===== src/rtl/entity_slot_scheduler_if.sv =====
// Request bus from the game-logic requesters into the slot scheduler.
// One valid/ready lane per requester; slot and entity fields are packed per requester.
interface entity_slot_scheduler_if #(
  parameter int NUM_REQ  = 4,
  parameter int ENTITY_W = 14
);
  logic [NUM_REQ-1:0]          req_valid;
  logic [NUM_REQ-1:0]          req_clear;
  logic [4*NUM_REQ-1:0]        req_slot;
  logic [ENTITY_W*NUM_REQ-1:0] req_entity;
  logic [NUM_REQ-1:0]          req_ready;

  modport master (
    output req_valid,
    output req_clear,
    output req_slot,
    output req_entity,
    input  req_ready
  );

  modport slave (
    input  req_valid,
    input  req_clear,
    input  req_slot,
    input  req_entity,
    output req_ready
  );
endinterface


===== src/rtl/entity_slot_scheduler.sv =====
// Round-robin writes into a shadow entity table, copied to the active table at frame start.
// Grant is combinational; entity_out lags frame_start by 2 edges; no grants during frame_start/COMMIT.
module entity_slot_scheduler #(
  parameter int NUM_REQ   = 4,
  parameter int NUM_SLOTS = 9,
  parameter int ENTITY_W  = 14
) (
  input  logic                          clk,
  input  logic                          rst_n,
  entity_slot_scheduler_if.slave        req_if,
  input  logic                          frame_start,
  output logic [ENTITY_W*NUM_SLOTS-1:0] entity_out,
  output logic                          commit_done,
  output logic                          drop_err
);

  localparam int PTR_W = (NUM_REQ > 1) ? $clog2(NUM_REQ) : 1;
  localparam logic [ENTITY_W-1:0] EMPTY_ENT = {4'hF, {(ENTITY_W-4){1'b0}}};

  typedef enum logic {
    ST_ACCEPT = 1'b0,
    ST_COMMIT = 1'b1
  } state_t;

  state_t               state_q, state_d;
  logic [PTR_W-1:0]     rr_ptr_q, rr_ptr_d;
  logic                 dirty_q, dirty_d;
  logic                 commit_done_q, commit_done_d;
  logic                 drop_err_q, drop_err_d;
  logic [ENTITY_W-1:0]  shadow_q [NUM_SLOTS];
  logic [ENTITY_W-1:0]  shadow_d [NUM_SLOTS];
  logic [ENTITY_W-1:0]  active_q [NUM_SLOTS];
  logic [ENTITY_W-1:0]  active_d [NUM_SLOTS];

  logic                 grant_vld;
  logic [PTR_W-1:0]     grant_idx;
  logic [3:0]           sel_slot;
  logic                 sel_clear;
  logic [ENTITY_W-1:0]  sel_entity;
  logic                 sel_in_range;

  // Two passes give the rotating priority: requesters at/after rr_ptr first, then the wrap.
  always_comb begin
    grant_vld = 1'b0;
    grant_idx = '0;
    if (state_q == ST_ACCEPT && !frame_start) begin
      for (int i = 0; i < NUM_REQ; i++) begin
        if (!grant_vld && req_if.req_valid[i] && (PTR_W'(i) >= rr_ptr_q)) begin
          grant_vld = 1'b1;
          grant_idx = PTR_W'(i);
        end
      end
      for (int i = 0; i < NUM_REQ; i++) begin
        if (!grant_vld && req_if.req_valid[i] && (PTR_W'(i) < rr_ptr_q)) begin
          grant_vld = 1'b1;
          grant_idx = PTR_W'(i);
        end
      end
    end
  end

  always_comb begin
    req_if.req_ready = '0;
    sel_slot         = '0;
    sel_clear        = 1'b0;
    sel_entity       = '0;
    for (int i = 0; i < NUM_REQ; i++) begin
      if (grant_vld && grant_idx == PTR_W'(i)) begin
        req_if.req_ready[i] = 1'b1;
        sel_slot            = req_if.req_slot[4*i +: 4];
        sel_clear           = req_if.req_clear[i];
        sel_entity          = req_if.req_entity[ENTITY_W*i +: ENTITY_W];
      end
    end
    sel_in_range = (sel_slot < 4'(NUM_SLOTS));
  end

  always_comb begin
    state_d       = state_q;
    rr_ptr_d      = rr_ptr_q;
    dirty_d       = dirty_q;
    commit_done_d = 1'b0;
    drop_err_d    = 1'b0;
    shadow_d      = shadow_q;
    active_d      = active_q;

    case (state_q)
      ST_ACCEPT: begin
        if (frame_start) begin
          state_d = ST_COMMIT;
        end
        if (grant_vld) begin
          rr_ptr_d = (grant_idx == PTR_W'(NUM_REQ-1)) ? '0 : grant_idx + PTR_W'(1);
          if (sel_in_range) begin
            for (int s = 0; s < NUM_SLOTS; s++) begin
              if (sel_slot == 4'(s)) begin
                shadow_d[s] = sel_clear ? EMPTY_ENT : sel_entity;
              end
            end
            dirty_d = 1'b1;
          end else begin
            drop_err_d = 1'b1;
          end
        end
      end
      ST_COMMIT: begin
        state_d = ST_ACCEPT;
        // A frame with no writes leaves the active table and commit_done untouched.
        if (dirty_q) begin
          active_d      = shadow_q;
          dirty_d       = 1'b0;
          commit_done_d = 1'b1;
        end
      end
      default: state_d = ST_ACCEPT;
    endcase
  end

  always_ff @(posedge clk or negedge rst_n) begin
    if (!rst_n) begin
      state_q       <= ST_ACCEPT;
      rr_ptr_q      <= '0;
      dirty_q       <= 1'b0;
      commit_done_q <= 1'b0;
      drop_err_q    <= 1'b0;
      shadow_q      <= '{default: EMPTY_ENT};
      active_q      <= '{default: EMPTY_ENT};
    end else begin
      state_q       <= state_d;
      rr_ptr_q      <= rr_ptr_d;
      dirty_q       <= dirty_d;
      commit_done_q <= commit_done_d;
      drop_err_q    <= drop_err_d;
      shadow_q      <= shadow_d;
      active_q      <= active_d;
    end
  end

  always_comb begin
    entity_out = '0;
    for (int s = 0; s < NUM_SLOTS; s++) begin
      entity_out[ENTITY_W*s +: ENTITY_W] = active_q[s];
    end
  end

  assign commit_done = commit_done_q;
  assign drop_err    = drop_err_q;

endmodule


===== src/flat_wrapper.sv =====
// flat-port wrapper written by rule: the top's interface ports become plain ports
module entity_slot_scheduler_flat 
#(
  parameter int NUM_REQ   = 4,
  parameter int NUM_SLOTS = 9,
  parameter int ENTITY_W  = 14
)
  (clk, rst_n, frame_start, entity_out, commit_done, drop_err, req_if_req_valid, req_if_req_clear, req_if_req_slot, req_if_req_entity, req_if_req_ready);
  entity_slot_scheduler_if #(.NUM_REQ(NUM_REQ), .ENTITY_W(ENTITY_W)) req_if_i ();
  input  logic clk;
  input  logic rst_n;
  input  logic frame_start;
  output logic [ENTITY_W*NUM_SLOTS-1:0] entity_out;
  output logic commit_done;
  output logic drop_err;
  input wire logic [$bits(req_if_i.req_valid)-1:0] req_if_req_valid;
  input wire logic [$bits(req_if_i.req_clear)-1:0] req_if_req_clear;
  input wire logic [$bits(req_if_i.req_slot)-1:0] req_if_req_slot;
  input wire logic [$bits(req_if_i.req_entity)-1:0] req_if_req_entity;
  output wire logic [$bits(req_if_i.req_ready)-1:0] req_if_req_ready;
  assign req_if_i.req_valid = req_if_req_valid;
  assign req_if_i.req_clear = req_if_req_clear;
  assign req_if_i.req_slot = req_if_req_slot;
  assign req_if_i.req_entity = req_if_req_entity;
  assign req_if_req_ready = req_if_i.req_ready;
  entity_slot_scheduler #(.NUM_REQ(NUM_REQ), .NUM_SLOTS(NUM_SLOTS), .ENTITY_W(ENTITY_W)) u_core (.clk(clk), .rst_n(rst_n), .req_if(req_if_i), .frame_start(frame_start), .entity_out(entity_out), .commit_done(commit_done), .drop_err(drop_err));
endmodule

===== config.mk =====
export PLATFORM = ihp-sg13g2
export DESIGN_NAME = entity_slot_scheduler_flat
export DESIGN_NICKNAME = d
export VERILOG_FILES = /design/src/rtl/entity_slot_scheduler_if.sv /design/src/rtl/entity_slot_scheduler.sv /design/src/flat_wrapper.sv
export SDC_FILE = /design/constraint.sdc
export NUM_CORES = 1
export LEC_CHECK = 0
export BUFFER_PORTS_ARGS = -buffer_cell sg13g2_buf_2
export CAP_MARGIN = 40
export CORE_ASPECT_RATIO = 0.8
export CORE_UTILIZATION = 35
export DETAILED_ROUTE_END_ITERATION = 7
export SETUP_SLACK_MARGIN = 0.02
export SLEW_MARGIN = 10
export SYNTH_ARGS = -nofsm -noshare
export SYNTH_HDL_FRONTEND = slang
export SYNTH_SLANG_ARGS = --single-unit

===== constraint.sdc =====
create_clock -name clk -period 1.8 [get_ports clk]
set_input_delay 0.18 -clock clk [delete_from_list [all_inputs] [get_ports clk]]
set_output_delay 0.18 -clock clk [all_outputs]
set_load 0.01 [all_outputs]

# After elaboration in Yosys (flattened, before gate mapping)
# Cells that the tools add are included.
dict set report word_totals {
  ff_bits 258
  in_bits 83
  out_inout_bits 132
}
dict set report classes {
  add_sub_neg 1
  order_cmp 7
  n_eq_ne 13
  n_mux 49
  bitwise_logic 1
  n_reduce_logical 38
}
# op count
set op_table {}
lappend op_table {{$mux 14} 5}
lappend op_table {{$reduce_and 4->1} 9}
lappend op_table {{$mux 1} 31}
lappend op_table {{$logic_and 1x1->1} 17}
lappend op_table {{$eq 4x3->1 const B} 4}
lappend op_table {{$mux 4} 4}
lappend op_table {{$mux 2} 7}
lappend op_table {{$eq 4x2->1 const B} 2}
lappend op_table {{$logic_not 1->1} 7}
lappend op_table {{$reduce_and 2->1} 3}
lappend op_table {{$eq 2x2->1 const B} 2}
lappend op_table {{$eq 4x1->1 const B} 1}
lappend op_table {{$eq 4x4->1 const B} 1}
lappend op_table {{$ge 1x2->1 const A} 2}
lappend op_table {{$logic_not 4->1} 1}
lappend op_table {{$lt 1x2->1 const A} 2}
lappend op_table {{$lt 4x4->1 const B} 1}
lappend op_table {{$ne 2x1->1 const B} 2}
lappend op_table {{$pmux 1 s2} 2}
lappend op_table {{$add 2x1->2 const B} 1}
lappend op_table {{$eq 2x1->1 const B} 1}
lappend op_table {{$ge 2x2->1 const A} 1}
lappend op_table {{$logic_not 2->1} 1}
lappend op_table {{$lt 2x2->1 const A} 1}
lappend op_table {{$not 1->1} 1}

# Longest topological paths before layout
# Gate-level depths: netlist of the first run.
dict set report depth {
  ltp_word 43
  ltp_mapped 14
}

# Worst setup path after synthesis of the first run
# Ideal clock, no wire load.
dict set report synth_path {
  kind {input-to-reg}
  startpoint {input port req_if_req_valid[0]}
  endpoint {register u_core.shadow_q[124] (netlist bit)}
  setup_ps 118
  arrival_ps 1576
  t_required_ps 1682
  path_slack_ps 106
  stages 13
  path_buffers 5
  path_cell_list {buf_16 nor2b_1 a221oi_1 nand2_2 buf_8 mux2_1 a22oi_1 buf_2 nand3_1 or4_1 buf_4 buf_16 mux2_1}
}
dict set report synth_via {
  elab_chain_cells 40
}
# element line
set synth_rtl {}
lappend synth_rtl {{start: declaration} flat_wrapper.sv:16} ;# input wire logic [$bits(req_if_i.req_valid)-1:0] req_if_req_valid;
lappend synth_rtl {{$logic_and 1x1->1} entity_slot_scheduler.sv:48} ;# if (!grant_vld && req_if.req_valid[i] && (PTR_W'(i) >= rr_ptr_q)) begin
lappend synth_rtl {{$mux 1} entity_slot_scheduler.sv:48}
lappend synth_rtl {{$mux 1} entity_slot_scheduler.sv:46} ;# if (state_q == ST_ACCEPT && !frame_start) begin
lappend synth_rtl {{$logic_not 1->1} entity_slot_scheduler.sv:48}
lappend synth_rtl {{$logic_and 1x1->1 (2 in series)} entity_slot_scheduler.sv:48}
lappend synth_rtl {{$mux 1} entity_slot_scheduler.sv:48}
lappend synth_rtl {{$mux 1} entity_slot_scheduler.sv:46}
lappend synth_rtl {{$logic_not 1->1} entity_slot_scheduler.sv:48}
lappend synth_rtl {{[19 not listed]} n/a}
lappend synth_rtl {{$logic_and 1x1->1 (2 in series)} entity_slot_scheduler.sv:54} ;# if (!grant_vld && req_if.req_valid[i] && (PTR_W'(i) < rr_ptr_q)) begin
lappend synth_rtl {{$mux 2} entity_slot_scheduler.sv:54}
lappend synth_rtl {{$mux 2} entity_slot_scheduler.sv:46}
lappend synth_rtl {{$logic_not 2->1} entity_slot_scheduler.sv:68} ;# if (grant_vld && grant_idx == PTR_W'(i)) begin
lappend synth_rtl {{$logic_and 1x1->1} entity_slot_scheduler.sv:68}
lappend synth_rtl {{$mux 4 (4 in series)} entity_slot_scheduler.sv:68}
lappend synth_rtl {{$lt 4x4->1 / $logic_not 4->1 (equally long branches)} {entity_slot_scheduler.sv:75, entity_slot_scheduler.sv:96}}
lappend synth_rtl {{$reduce_and 4->1 (no line)} n/a}
lappend synth_rtl {{end signal: assignment} entity_slot_scheduler.sv:134} ;# shadow_q <= shadow_d;
lappend synth_rtl {{end: declaration} entity_slot_scheduler.sv:30} ;# logic [ENTITY_W-1:0] shadow_q [NUM_SLOTS];
# Parallel ways exist; a longest one is shown, timed or not. The select of a mux whose other input is x is not followed.
# A chain may end at the register's enable or synchronous reset.

# Final worst setup path of the first run
dict set report layout_path {
  startpoint {register u_core.rr_ptr_q[0]}
  endpoint {register u_core.shadow_q[109] (netlist bit)}
}
dict set report layout_via {
  elab_chain_cells 41
}
# element line
set layout_rtl {}
lappend layout_rtl {{start: declaration} entity_slot_scheduler.sv:26} ;# logic [PTR_W-1:0] rr_ptr_q, rr_ptr_d;
lappend layout_rtl {{start signal: assignment} entity_slot_scheduler.sv:130} ;# rr_ptr_q <= rr_ptr_d;
lappend layout_rtl {{$ge 1x2->1} entity_slot_scheduler.sv:48}
lappend layout_rtl {{$logic_and 1x1->1} entity_slot_scheduler.sv:48}
lappend layout_rtl {{$mux 1} entity_slot_scheduler.sv:48}
lappend layout_rtl {{$mux 1} entity_slot_scheduler.sv:46}
lappend layout_rtl {{$logic_not 1->1} entity_slot_scheduler.sv:48}
lappend layout_rtl {{$logic_and 1x1->1 (2 in series)} entity_slot_scheduler.sv:48}
lappend layout_rtl {{$mux 1} entity_slot_scheduler.sv:48}
lappend layout_rtl {{$mux 1} entity_slot_scheduler.sv:46}
lappend layout_rtl {{[20 not listed]} n/a}
lappend layout_rtl {{$logic_and 1x1->1 (2 in series)} entity_slot_scheduler.sv:54}
lappend layout_rtl {{$mux 2} entity_slot_scheduler.sv:54}
lappend layout_rtl {{$mux 2} entity_slot_scheduler.sv:46}
lappend layout_rtl {{$logic_not 2->1} entity_slot_scheduler.sv:68}
lappend layout_rtl {{$logic_and 1x1->1} entity_slot_scheduler.sv:68}
lappend layout_rtl {{$mux 4 (4 in series)} entity_slot_scheduler.sv:68}
lappend layout_rtl {{$lt 4x4->1 / $eq 4x1->1 (equally long branches)} {entity_slot_scheduler.sv:75, entity_slot_scheduler.sv:96}}
lappend layout_rtl {{$reduce_and 4->1 (no line)} n/a}
# Parallel ways exist; a longest one is shown, timed or not. The select of a mux whose other input is x is not followed.

==> impl_summary.txt, run 1 <==
----------------------------------------------------
[Routing]
  Antenna viol nets, final ... 0
  WL per Instance ... 36.2 um
  Total wire length ... 42000 um
  Detailed-route via count ... 6942
  Initial DRC Count ... 353
  First-pass detailed-route iteration total ... 4
  Count of unresolved DRC violations after routing ... 0
  Drt via density ... 5.99

[Critical path]
  Worst Path Class, Setup ... reg2reg
  Buffers & Inverters on Critical Path ... 4
  Most common cell type on the critical path ... sg13g2_mux2_1
  Setup crit start ... u_core.rr_ptr_q[0]
  Critical Path Source Type ... register
  Endpoint kind of the worst setup timing path ... register
  Data arrival time of the critical path ... 1990 ps
  Cell family with most CP delay ... simple AND/OR/NAND/NOR gates
  Worst path max stage delay ... 240 ps
  Slowest cell on the critical path ... sg13g2_a221oi_1
  Required time worst endpoint ... 1980 ps
  Cell breakdown of the critical path ... nor2b_1 > a221oi_1 > nand2_2 > buf_2 > mux2_1 > a22oi_1 > buf_1 > nand2b_1 > nand2b_2 > buf_8 > buf_16 > mux2_1
  Crit Reg-Reg Startpoint ... u_core.rr_ptr_q[0]
  Highest fanout seen on the critical path ... 8

[Cells and area]
  Fraction of final layout cells with drive strength greater than 1 ... 31.6%
  Layout overhead on the synthesized area ... 28.6%
  Total number of nets in the final design ... 1235
  Diode count ... 0
  Count of non-filler cells in the finished layout ... 1158
  Number of filler instances in the final layout ... 3065

[Global routing]
  Vias in the first global route ... 7709
  Antenna violations before repair ... 0
  Total grt overflow ... 0
  Global-route usage over all layers ... 7.24%
  First-pass GRT wire length ... 60600 um
  Largest net degree at the start of global routing ... 9

[STA]
  Fin crit share ... 101%
  RSZ-0062 raised after global routing ... yes
  Actual transition at the worst max-transition pin ... 295 ps
  Number of slew-limit violations in the final report ... 0
  Worst clock skew on the final layout ... 12.8 ps
  Count of endpoints failing hold in the final timing report ... 0
  Achievable Freq ... 553 MHz
  Relative slew margins ... 88.2%
  Number of endpoints failing setup at the final stage ... 9
  Setup slack of the critical path after layout ... -9.36 ps
  Final critical delay including setup and external delays ... 1810 ps
  Pins over their fanout limit ... 0

[Placement]
  Post-detail-place hpwl ... 32600 um
  Port buffer count ... 214
  RD Place Congestion ... 0.527
  DP Worst Slack ... -102 ps
  Total instance count after detailed placement ... 1071

[Logic synthesis]
  Most used standard cell by instance count after synthesis ... sg13g2_mux2_1
  Sequential share of the synthesized area ... 64.0%
  Leading area contributor after synthesis ... sg13g2_dfrbpq_1
  Number of register bits inferred by synthesis ... 258
  Top cell type's share of synthesized area ... 64.0%
  Count of unique library cells instantiated by Yosys ... 30
  Per-instance average area after synthesis ... 26.1 um^2
  Synthesized area ... 19800 um^2
  Post-synthesis net count ... 840
  Most used flip-flop cell after synthesis ... sg13g2_dfrbpq_1
  Top area cells in the synthesized netlist ... sg13g2_dfrbpq_1 64%, sg13g2_mux2_1 25%, sg13g2_inv_1 1.2%, sg13g2_a22oi_1 1.2%, sg13g2_buf_8 1.1%
  Warnings, synthesis ... 1
  Leading cell types by count after synthesis ... 272 x sg13g2_mux2_1, 258 x sg13g2_dfrbpq_1, 45 x sg13g2_inv_1
  Number of cells produced by synthesis ... 757

[Floorplanning]
  Total I/O pin count ... 215
  Starting density of the core ... 35.9%
  Well-tap cell count ... 0
  Placement row count ... 55
  Core outline area ... 55100 um^2
  Die Y-Extent ... 248 um
  Area enclosed by the die boundary ... 74400 um^2
  Die outline width ... 301 um

[Clock tree]
  Buffer depth of the longest clock path ... 3
  Clk Tree Root Cell ... sg13g2_buf_8
  Clock-pin slew of the registers on the worst-case setup and hold paths ... 30 ps
  Number of buffers created by CTS ... 42
  Clock tree from TritonCTS ... done
  Clock latency on the worst-skew pair ... 310 ps
  H-tree levels ... 3
  Clock sinks ... 258

[Outcome]
  Status ... complete, but fails checks
  Violations in the final reports ... negative setup slack

[Power]
  Overall power after layout ... 21.2 mW
  Pwr/cell area ... 836 nW/um^2
  Worst voltage drop across the vdd grid ... 9.98 mV
  Pleak ... 2070 nW

[Worst hold path]
  Type of the worst min-delay path ... in2reg
  Hold Crit Start ... req_if_req_entity[2]

[Job]
  Number of maximum-capacitance constraint violations ... 0

----------------------------------------------------
## state kept, by name, summed over array words and instances, names as in the netlist
name / cells
u_core.commit_done: 1
u_core.drop_err: 1
u_core.rr_ptr_q: 2
u_core.shadow_q: 126
u_core.dirty_q: 1
u_core.entity_out: 126
u_core.state_q: 1
## where the power goes
part	total (mW)	switching [mW]	internal, mW
combinational	4.07	1.65	2.42
clock	5.40	1.74	3.66
sequential	11.8	0.853	10.9
total	21.2	4.25	17.0
## cell usage in the layout, fill, tap and decap left out, drive strengths merged
master       instances
o21ai                9
and2                 8
a21oi               20
a21o                 3
nor2                14
dlygate4sd3          1
nand2b               9
mux2               272
inv                 48
nand3b               5
nor4                 1
nand3                3
buf                448
a221oi               3
nor2b                7
and4                 1
nor3                 2
nand4                1
a22oi               21
dfrbpq             258
nand2               20
or4                  1
or2                  3
## worst min-delay path: cells and delay by family
family	cells	cell delay (ps)
buffers and inverters	1	50
AOI/OAI and AO/OA	2	160
muxes	1	100
## final timing paths
check                      depth (start not counted)                    end  slack [ps]
max in group asynchronous                          3    u_core.shadow_q[78]        1060
min in group asynchronous                          2  u_core.entity_out[87]         280
max reg2reg                                       12   u_core.shadow_q[109]          -9
min                                                4    u_core.shadow_q[16]         260
min reg2reg                                        1         u_core.state_q         290
max                                               12   u_core.shadow_q[109]          -9
## layout make-up
type	instances	area, um^2	share of cell area (%)
clock buffer	50	2070	8.15
inverter	48	267	1.05
multi-input combinational	403	6260	24.6
sequential	258	12600	49.7
timing repair buffer	399	4180	16.5
## routing by layer
layer | GRT usage (%) | up-vias | wire, um
Metal1 | - | 3645 | -
Metal2 | 16.4 | 3224 | 21400
Metal3 | 12.8 | 73 | 20000
Metal4 | 0.0399 | 0 | 564
Metal5 | 0 | - | 0
## cells by family (layout without fill, tap and decap cells)
family          after synthesis  in the layout  share of synthesized area [%]
compound gates               56             56                           3.14
buf+inv                      96            497                           4.54
flops                       258            258                           64.0
mux                         272            272                           25.0
simple gates                 75             75                           3.39
## what timing repair did
| item | in CTS | in global routing |
|---|---|---|
| hold buffers | 0 | 1 |
| gates cloned | 0 | 0 |
| setup buffers | 11 | 25 |
| resized for setup | 9 | 41 |
| endpoints found under the setup margin | 118 | 128 |
| pin swaps | 11 | 14 |
| endpoints found under the hold margin | 0 | 1 |
## stage by stage
stage | hold WS, ps | cell area [um^2] | util [%] | TNS (ps)
2_1_floorplan | 258 | 19800 | - | 0
3_3_place_gp | 282 | 22700 | 41.2 | -1780
3_5_place_dp | 285 | 22700 | 41.2 | -5600
4_1_cts | 8.62 | 24900 | 45.2 | 0
5_1_grt | 245 | 25400 | 46.1 | -10290
6_report | 259 | 25400 | 46.1 | -32.5
No activity file was read; power rests on OpenSTA's default activity.
==> run 2, diff against run 1 <==
- RECOVER_POWER: not set -> 50
==> run 2 against run 1 <==
  * First-iteration DRC count decreased by 2.3%
  * Count of clock-buffer cells in the layout unchanged
  * Cell area decreased by 0.16%
  * Critical path type unchanged
  * Sequential cell count unchanged
  * Maximum frequency decreased by 0.11%
  * Utilization decreased by 0.072 points
  * Largest power group unchanged
  * Register-to-register slack about the same
  * The run still ends with negative setup slack unresolved
  * Routed wire length about the same
  * Via count about the same
==> impl_summary.txt, run 2 (synthesis results as in run 1) <==
----------------------------------------------------
[Outcome]
  Status ... complete, but fails checks
  Violations in the final reports ... negative setup slack

[Floorplanning]
  Total I/O pin count ... 215 (unchanged)
  Starting density of the core ... 35.9% (unchanged)
  Die outline width ... 301 um (unchanged)
  Die Y-Extent ... 248 um (unchanged)
  Well-tap cell count ... 0 (unchanged)
  Core outline area ... 55100 um^2 (unchanged)
  Area enclosed by the die boundary ... 74400 um^2 (unchanged)
  Placement row count ... 55 (unchanged)

[Placement]
  Post-detail-place hpwl ... 32600 um (unchanged)
  Port buffer count ... 214 (unchanged)
  DP Worst Slack ... -102 ps (unchanged)
  RD Place Congestion ... 0.527 (unchanged)

[STA]
  Count of endpoints failing hold in the final timing report ... 0 (unchanged)
  Relative slew margins ... 87.7% (-0.55 points)
  Number of endpoints failing setup at the final stage ... 10 (+1)
  Worst clock skew on the final layout ... 11.7 ps (-1.11 ps)
  Setup slack of the critical path after layout ... -11.4 ps (-2.00 ps)
  RSZ-0062 raised after global routing ... yes
  Number of slew-limit violations in the final report ... 0 (unchanged)
  Final critical delay including setup and external delays ... 1810 ps (+2.00 ps)
  Pins over their fanout limit ... 0 (unchanged)
  Achievable Freq ... 552 MHz (-0.11%)
  Actual transition at the worst max-transition pin ... 309 ps (+13.9 ps)
  Fin crit share ... 101% (+0.11 points)
  Hold Worst Slack ... 259 ps (+0.127 ps)

[Global routing]
  Metal3 routing resource usage after global routing ... 12.8% (unchanged)
  Antenna violations before repair ... 0 (unchanged)
  First-pass GRT wire length ... 60600 um (unchanged)
  Global-route usage over all layers ... 7.24% (unchanged)
  Largest net degree at the start of global routing ... 9 (unchanged)
  Metal4 global-route usage ... 0.0399% (unchanged)
  Vias in the first global route ... 7709 (unchanged)
  Metal2 Usage GRT ... 16.4% (unchanged)
  Total grt overflow ... 0 (unchanged)
  GR peak layer ... Metal2

[Power]
  Overall power after layout ... 21.2 mW (about the same)
  Pleak ... 2070 nW (about the same)
  Pwr/cell area ... 837 nW/um^2 (+0.11%)
  Worst voltage drop across the vdd grid ... 9.99 mV (+0.11%)

[Critical path]
  Cell count of the worst reg-to-reg path ... 12 (unchanged)
  Slowest cell on the critical path ... sg13g2_a221oi_1
  Minimum setup slack among reg-to-reg paths ... -10 ps (about the same)
  Crit Reg-Reg Startpoint ... u_core.rr_ptr_q[0]
  Critical Path Source Type ... register
  Buffers & Inverters on Critical Path ... 4 (unchanged)
  Worst Path Class, Setup ... reg2reg
  Data arrival time of the critical path ... 1990 ps (about the same)
  Stages on the worst setup path ... 12 (unchanged)
  Most common cell type on the critical path ... sg13g2_mux2_1
  Crit path to ... u_core.shadow_q[109]
  Highest fanout seen on the critical path ... 8 (unchanged)
  Worst path max stage delay ... 240 ps (about the same)
  Critical register-to-register path endpoint ... u_core.shadow_q[109]
  Cell breakdown of the critical path ... nor2b_1 > a221oi_1 > nand2_2 > buf_2 > mux2_1 > a22oi_1 > buf_1 > nand2b_1 > nand2b_2 > buf_8 > buf_16 > mux2_1
  Cell family with most CP delay ... compound AO/OA/AOI/OAI gates
  Endpoint kind of the worst setup timing path ... register
  Required time worst endpoint ... 1980 ps (about the same)
  Setup crit start ... u_core.rr_ptr_q[0]

[Job]
  Number of maximum-capacitance constraint violations ... 0 (unchanged)

[Routing]
  Initial DRC Count ... 345 (-2.3%)
  Drt via density ... 6.00 (about the same)
  Antenna viol nets, final ... 0 (unchanged)
  First-pass detailed-route iteration total ... 4 (unchanged)
  Detailed-route via count ... 6948 (+0.086%)
  WL per Instance ... 36.2 um (about the same)
  Count of unresolved DRC violations after routing ... 0 (unchanged)
  Total wire length ... 41900 um (about the same)

[Clock tree]
  Clock latency on the worst-skew pair ... 310 ps (about the same)
  Clock-pin slew of the registers on the worst-case setup and hold paths ... 30 ps (about the same)
  Clk Tree Root Cell ... sg13g2_buf_8
  Clock tree from TritonCTS ... done
  Buffer depth of the longest clock path ... 3 (unchanged)
  Clock sinks ... 258 (unchanged)
  H-tree levels ... 3 (unchanged)
  Number of buffers created by CTS ... 42 (unchanged)

[Cells and area]
  Commonest non-fill, non-tap cells in the layout ... 272 x sg13g2_mux2_1, 256 x sg13g2_dfrbpq_1, 231 x sg13g2_buf_2, 121 x sg13g2_buf_1, 47 x sg13g2_buf_16
  Most common cell after layout, fill and taps aside ... sg13g2_mux2_1
  Final core utilization ... 46.1% (-0.072 points)
  Total number of nets in the final design ... 1235 (unchanged)
  Fraction of final layout cells with drive strength greater than 1 ... 30.7% (-0.95 points)
  Diode count ... 0 (unchanged)
  Layout overhead on the synthesized area ... 28.4%
  Number of filler instances in the final layout ... 3066 (+0.033%)

[Worst hold path]
  Type of the worst min-delay path ... in2reg
  Hold Crit Start ... req_if_req_entity[2]

----------------------------------------------------
run 2: what timing repair did:
action,in CTS,in global routing
hold buffers,0,1
hold endpoints to repair,0,1
resized for setup,9,41
pin swaps,11,14
setup buffers,11,25
setup endpoints to repair,118,128
run 2: cell type report:
class                   instances  area [um^2]  share of cell area (%)
multi-input cells             403         6260                    24.6
flip-flops and latches        258        12600                    49.8
clock buffers                  50         2070                    8.16
repair buffers                399         4140                    16.3
inverters                      48          267                    1.05
run 2: worst min path at each step:
stage,end,slack [ps],cells past startpoint
6_report,u_core.shadow_q[16],260,4
5_1_grt,u_core.shadow_q[16],240,4
4_1_cts,u_core.state_q,9,2
3_5_place_dp,u_core.dirty_q,280,2
3_3_place_gp,u_core.state_q,280,1
2_1_floorplan,u_core.state_q,260,1
run 2: routing by layer:
| metal | wire [um] | share of wire, % |
|---|---|---|
| Metal5 | 0 | 0 |
| Metal4 | 741 | 1.8 |
| Metal3 | 20000 | 48 |
| Metal2 | 21200 | 51 |
run 2: metrics by stage:
stage          setup TNS [ps]  instances  area (um^2)
2_1_floorplan               0        757        19800
3_3_place_gp            -1780       1071        22700
3_5_place_dp            -5600       1071        22700
4_1_cts                     0       1132        24900
5_1_grt                -10290       1158        25400
6_report                -30.9       1158        25400
run 2: worst reg2reg max path, stage by stage, from the launching register on:
cell and delay [ps]:
sg13g2_dfrbpq_2 210, sg13g2_nor2b_1 50, sg13g2_a221oi_1 240, sg13g2_nand2_2 120
sg13g2_buf_2 100, sg13g2_mux2_1 120, sg13g2_a22oi_1 170, sg13g2_buf_1 130
sg13g2_nand2b_1 90, sg13g2_nand2b_2 140, sg13g2_buf_8 100, sg13g2_buf_16 80
sg13g2_mux2_1 130
run 2: power by group:
part | total (mW) | internal, mW | switching, mW
clock | 5.40 | 3.66 | 1.74
combinational | 4.07 | 2.41 | 1.66
sequential | 11.8 | 10.9 | 0.854
total | 21.2 | 17.0 | 4.25
==> run 3, diff against run 2 <==
- CORE_UTILIZATION: 35 -> 50
- PLACE_DENSITY: not set -> 0.78
==> run 3 against run 2 <==
  * The run still ends with negative setup slack unresolved
  * Routed wire length down 5.6%
  * Final cell count about the same
  * Total power up 0.34%
  * Combinational power up 2%
  * Non-clock buffer count down 1
  * Register-to-register slack worse by 20 ps
  * Maximum frequency down 1.1%
  * Worst hold slack worse by 220 ps
  * Global-route usage up 2.1 points
  * Count of clock-buffer cells in the layout unchanged
  * Sequential power about the same
  * Largest cell class unchanged
  * Highest routed layer unchanged
==> impl_summary.txt, run 3 (synthesis results as in run 1) <==
----------------------------------------------------
[Clock tree]
  Clk Tree Root Cell ... sg13g2_buf_8
  H-tree levels ... 3 (unchanged)
  Number of buffers created by CTS ... 42 (unchanged)
  Clock latency on the worst-skew pair ... 300 ps (about the same)
  Clock tree from TritonCTS ... done
  Buffer depth of the longest clock path ... 3 (unchanged)
  Clock sinks ... 258 (unchanged)
  Clock-pin slew of the registers on the worst-case setup and hold paths ... 20 ps (about the same)

[Floorplanning]
  Die Y-Extent ... 213 um (-14%)
  Starting density of the core ... 51.3% (+15 points)
  Placement row count ... 46 (-16%)
  Core outline area ... 38600 um^2 (-30%)
  Area enclosed by the die boundary ... 54800 um^2 (-26%)
  Total I/O pin count ... 215 (unchanged)
  Well-tap cell count ... 0 (unchanged)
  Die outline width ... 257 um (-14%)

[Global routing]
  Total grt overflow ... 0 (unchanged)
  Global-route usage over all layers ... 9.29% (+2.1 points)
  Largest net degree at the start of global routing ... 9 (unchanged)
  Vias in the first global route ... 7554 (-2.0%)
  First-pass GRT wire length ... 58100 um (-4.1%)
  Antenna violations before repair ... 0 (unchanged)

[Placement]
  Cell Area, Placed ... 22700 um^2 (about the same)
  DP Worst Slack ... -155 ps (-53.1 ps)
  Total instance count after detailed placement ... 1070 (-0.093%)
  RD Place Congestion ... 0.598 (+14%)
  Post-detail-place hpwl ... 29900 um (-8.2%)
  Port buffer count ... 214 (unchanged)

[Cells and area]
  Most common cell after layout, fill and taps aside ... sg13g2_mux2_1
  Diode count ... 0 (unchanged)
  Total non-filler cell area in the finished layout ... 25600 um^2 (+0.73%)
  Footprint of the multi-input gates ... 6290 um^2 (+0.46%)
  Count of non-filler cells in the finished layout ... 1157 (-0.086%)
  Fraction of final layout cells with drive strength greater than 1 ... 30.9% (+0.20 points)
  Sequential standard cell area ... 12600 um^2 (unchanged)
  Commonest non-fill, non-tap cells in the layout ... 272 x sg13g2_mux2_1, 256 x sg13g2_dfrbpq_1, 222 x sg13g2_buf_2, 126 x sg13g2_buf_1, 51 x sg13g2_buf_16
  Layout overhead on the synthesized area ... 29.3%
  Total number of nets in the final design ... 1234 (-0.081%)
  Number of filler instances in the final layout ... 1644 (-46%)

[STA]
  Final critical delay including setup and external delays ... 1830 ps (+19.6 ps)
  Setup slack of the critical path after layout ... -31.0 ps (-19.6 ps)
  Actual transition at the worst max-transition pin ... 282 ps (-27.4 ps)
  Pins over their fanout limit ... 0 (unchanged)
  Achievable Freq ... 546 MHz (-1.1%)
  Worst clock skew on the final layout ... 9.48 ps (-2.25 ps)
  Number of slew-limit violations in the final report ... 0 (unchanged)
  Hold Worst Slack ... 41.2 ps (-218 ps)
  Relative slew margins ... 88.8% (+1.1 points)
  Fin crit share ... 102% (+1.1 points)
  RSZ-0062 raised after global routing ... yes
  Total negative slack ... -664 ps (-634 ps)
  Number of endpoints failing setup at the final stage ... 59 (+49)
  Count of endpoints failing hold in the final timing report ... 0 (unchanged)

[Critical path]
  Data arrival time of the critical path ... 2010 ps (+20 ps)
  Required time worst endpoint ... 1980 ps (about the same)
  Worst Path Class, Setup ... reg2reg
  Critical Path Source Type ... register
  Highest fanout seen on the critical path ... 5 (-3)
  Endpoint kind of the worst setup timing path ... register

[Routing]
  Drt via density ... 6.05 (+0.81%)
  WL per Instance ... 34.2 um (-5.5%)
  First-pass detailed-route iteration total ... 4 (unchanged)
  Total wire length ... 39600 um (-5.6%)
  Detailed-route via count ... 6998 (+0.72%)
  Antenna viol nets, final ... 0 (unchanged)
  Count of unresolved DRC violations after routing ... 0 (unchanged)
  Initial DRC Count ... 333 (-3.5%)

[Job]
  Number of maximum-capacitance constraint violations ... 0 (unchanged)

[Outcome]
  Violations in the final reports ... negative setup slack
  Status ... complete, but fails checks

[Power]
  Worst voltage drop across the vdd grid ... 21.0 mV (+110%)
  Pleak ... 1060 nW (-49%)
  Pwr/cell area ... 834 nW/um^2 (-0.38%)

[Worst hold path]
  Type of the worst min-delay path ... in2reg

----------------------------------------------------
run 3: worst paths after layout:
| kind | cells past startpoint | endpoint | slack (ps) | startpoint |
|---|---|---|---|---|
| min in group asynchronous | 2 | u_core.shadow_q[4] | 340 | rst_n |
| setup / recovery | 10 | u_core.shadow_q[39] | -30 | u_core.rr_ptr_q[1] |
| max in group asynchronous | 4 | u_core.entity_out[98] | 730 | rst_n |
| setup reg to reg | 10 | u_core.shadow_q[39] | -30 | u_core.rr_ptr_q[1] |
| hold reg to reg | 2 | u_core.dirty_q | 300 | u_core.dirty_q |
| hold / removal | 2 | u_core.state_q | 40 | frame_start |
run 3: layer usage:
metal   part of all wire [%]  track usage (%)  wire length [um]
Metal3                    46             15.8             18400
Metal5                     0                0                 0
Metal2                    52             21.8             20600
Metal4                   1.6           0.0713               649
run 3: stage by stage:
| step | power (mW) | utilization, % |
|---|---|---|
| after floorplan | 13.8 | - |
| after global placement | 15.7 | 58.9 |
| after detailed placement | 15.8 | 58.9 |
| after CTS | 21.3 | 64.6 |
| after global routing | 22.1 | 66.3 |
| final | 21.3 | 66.3 |
run 3: area by class of cell:
type,count,share of cell area (%)
multi-input combinational,403,24.6
sequential,258,49.5
timing repair buffer,398,16.8
inverter,48,1.04
clock buffer,50,8.11
run 3: what timing repair did:
action | CTS | global route
pin swaps | 6 | 14
setup endpoints to repair | 121 | 128
gates resized for setup | 12 | 58
setup buffers | 9 | 28
hold buffers | 0 | 0
run 3: power by group:
group	switching, mW	internal [mW]
Sequential	0.850	10.9
Combinational	1.68	2.49
Clock	1.71	3.66
Total	4.25	17.1
run 3: critical path: stages (launching register included):
cell             delay [ps]
sg13g2_dfrbpq_2         200
sg13g2_mux2_1           160
sg13g2_a221oi_1         200
sg13g2_buf_2            160
sg13g2_buf_1             90
sg13g2_nand3b_1          90
sg13g2_nand4_1          180
sg13g2_a21o_2           210
sg13g2_nor2_2           130
sg13g2_buf_2            140
sg13g2_mux2_1           170
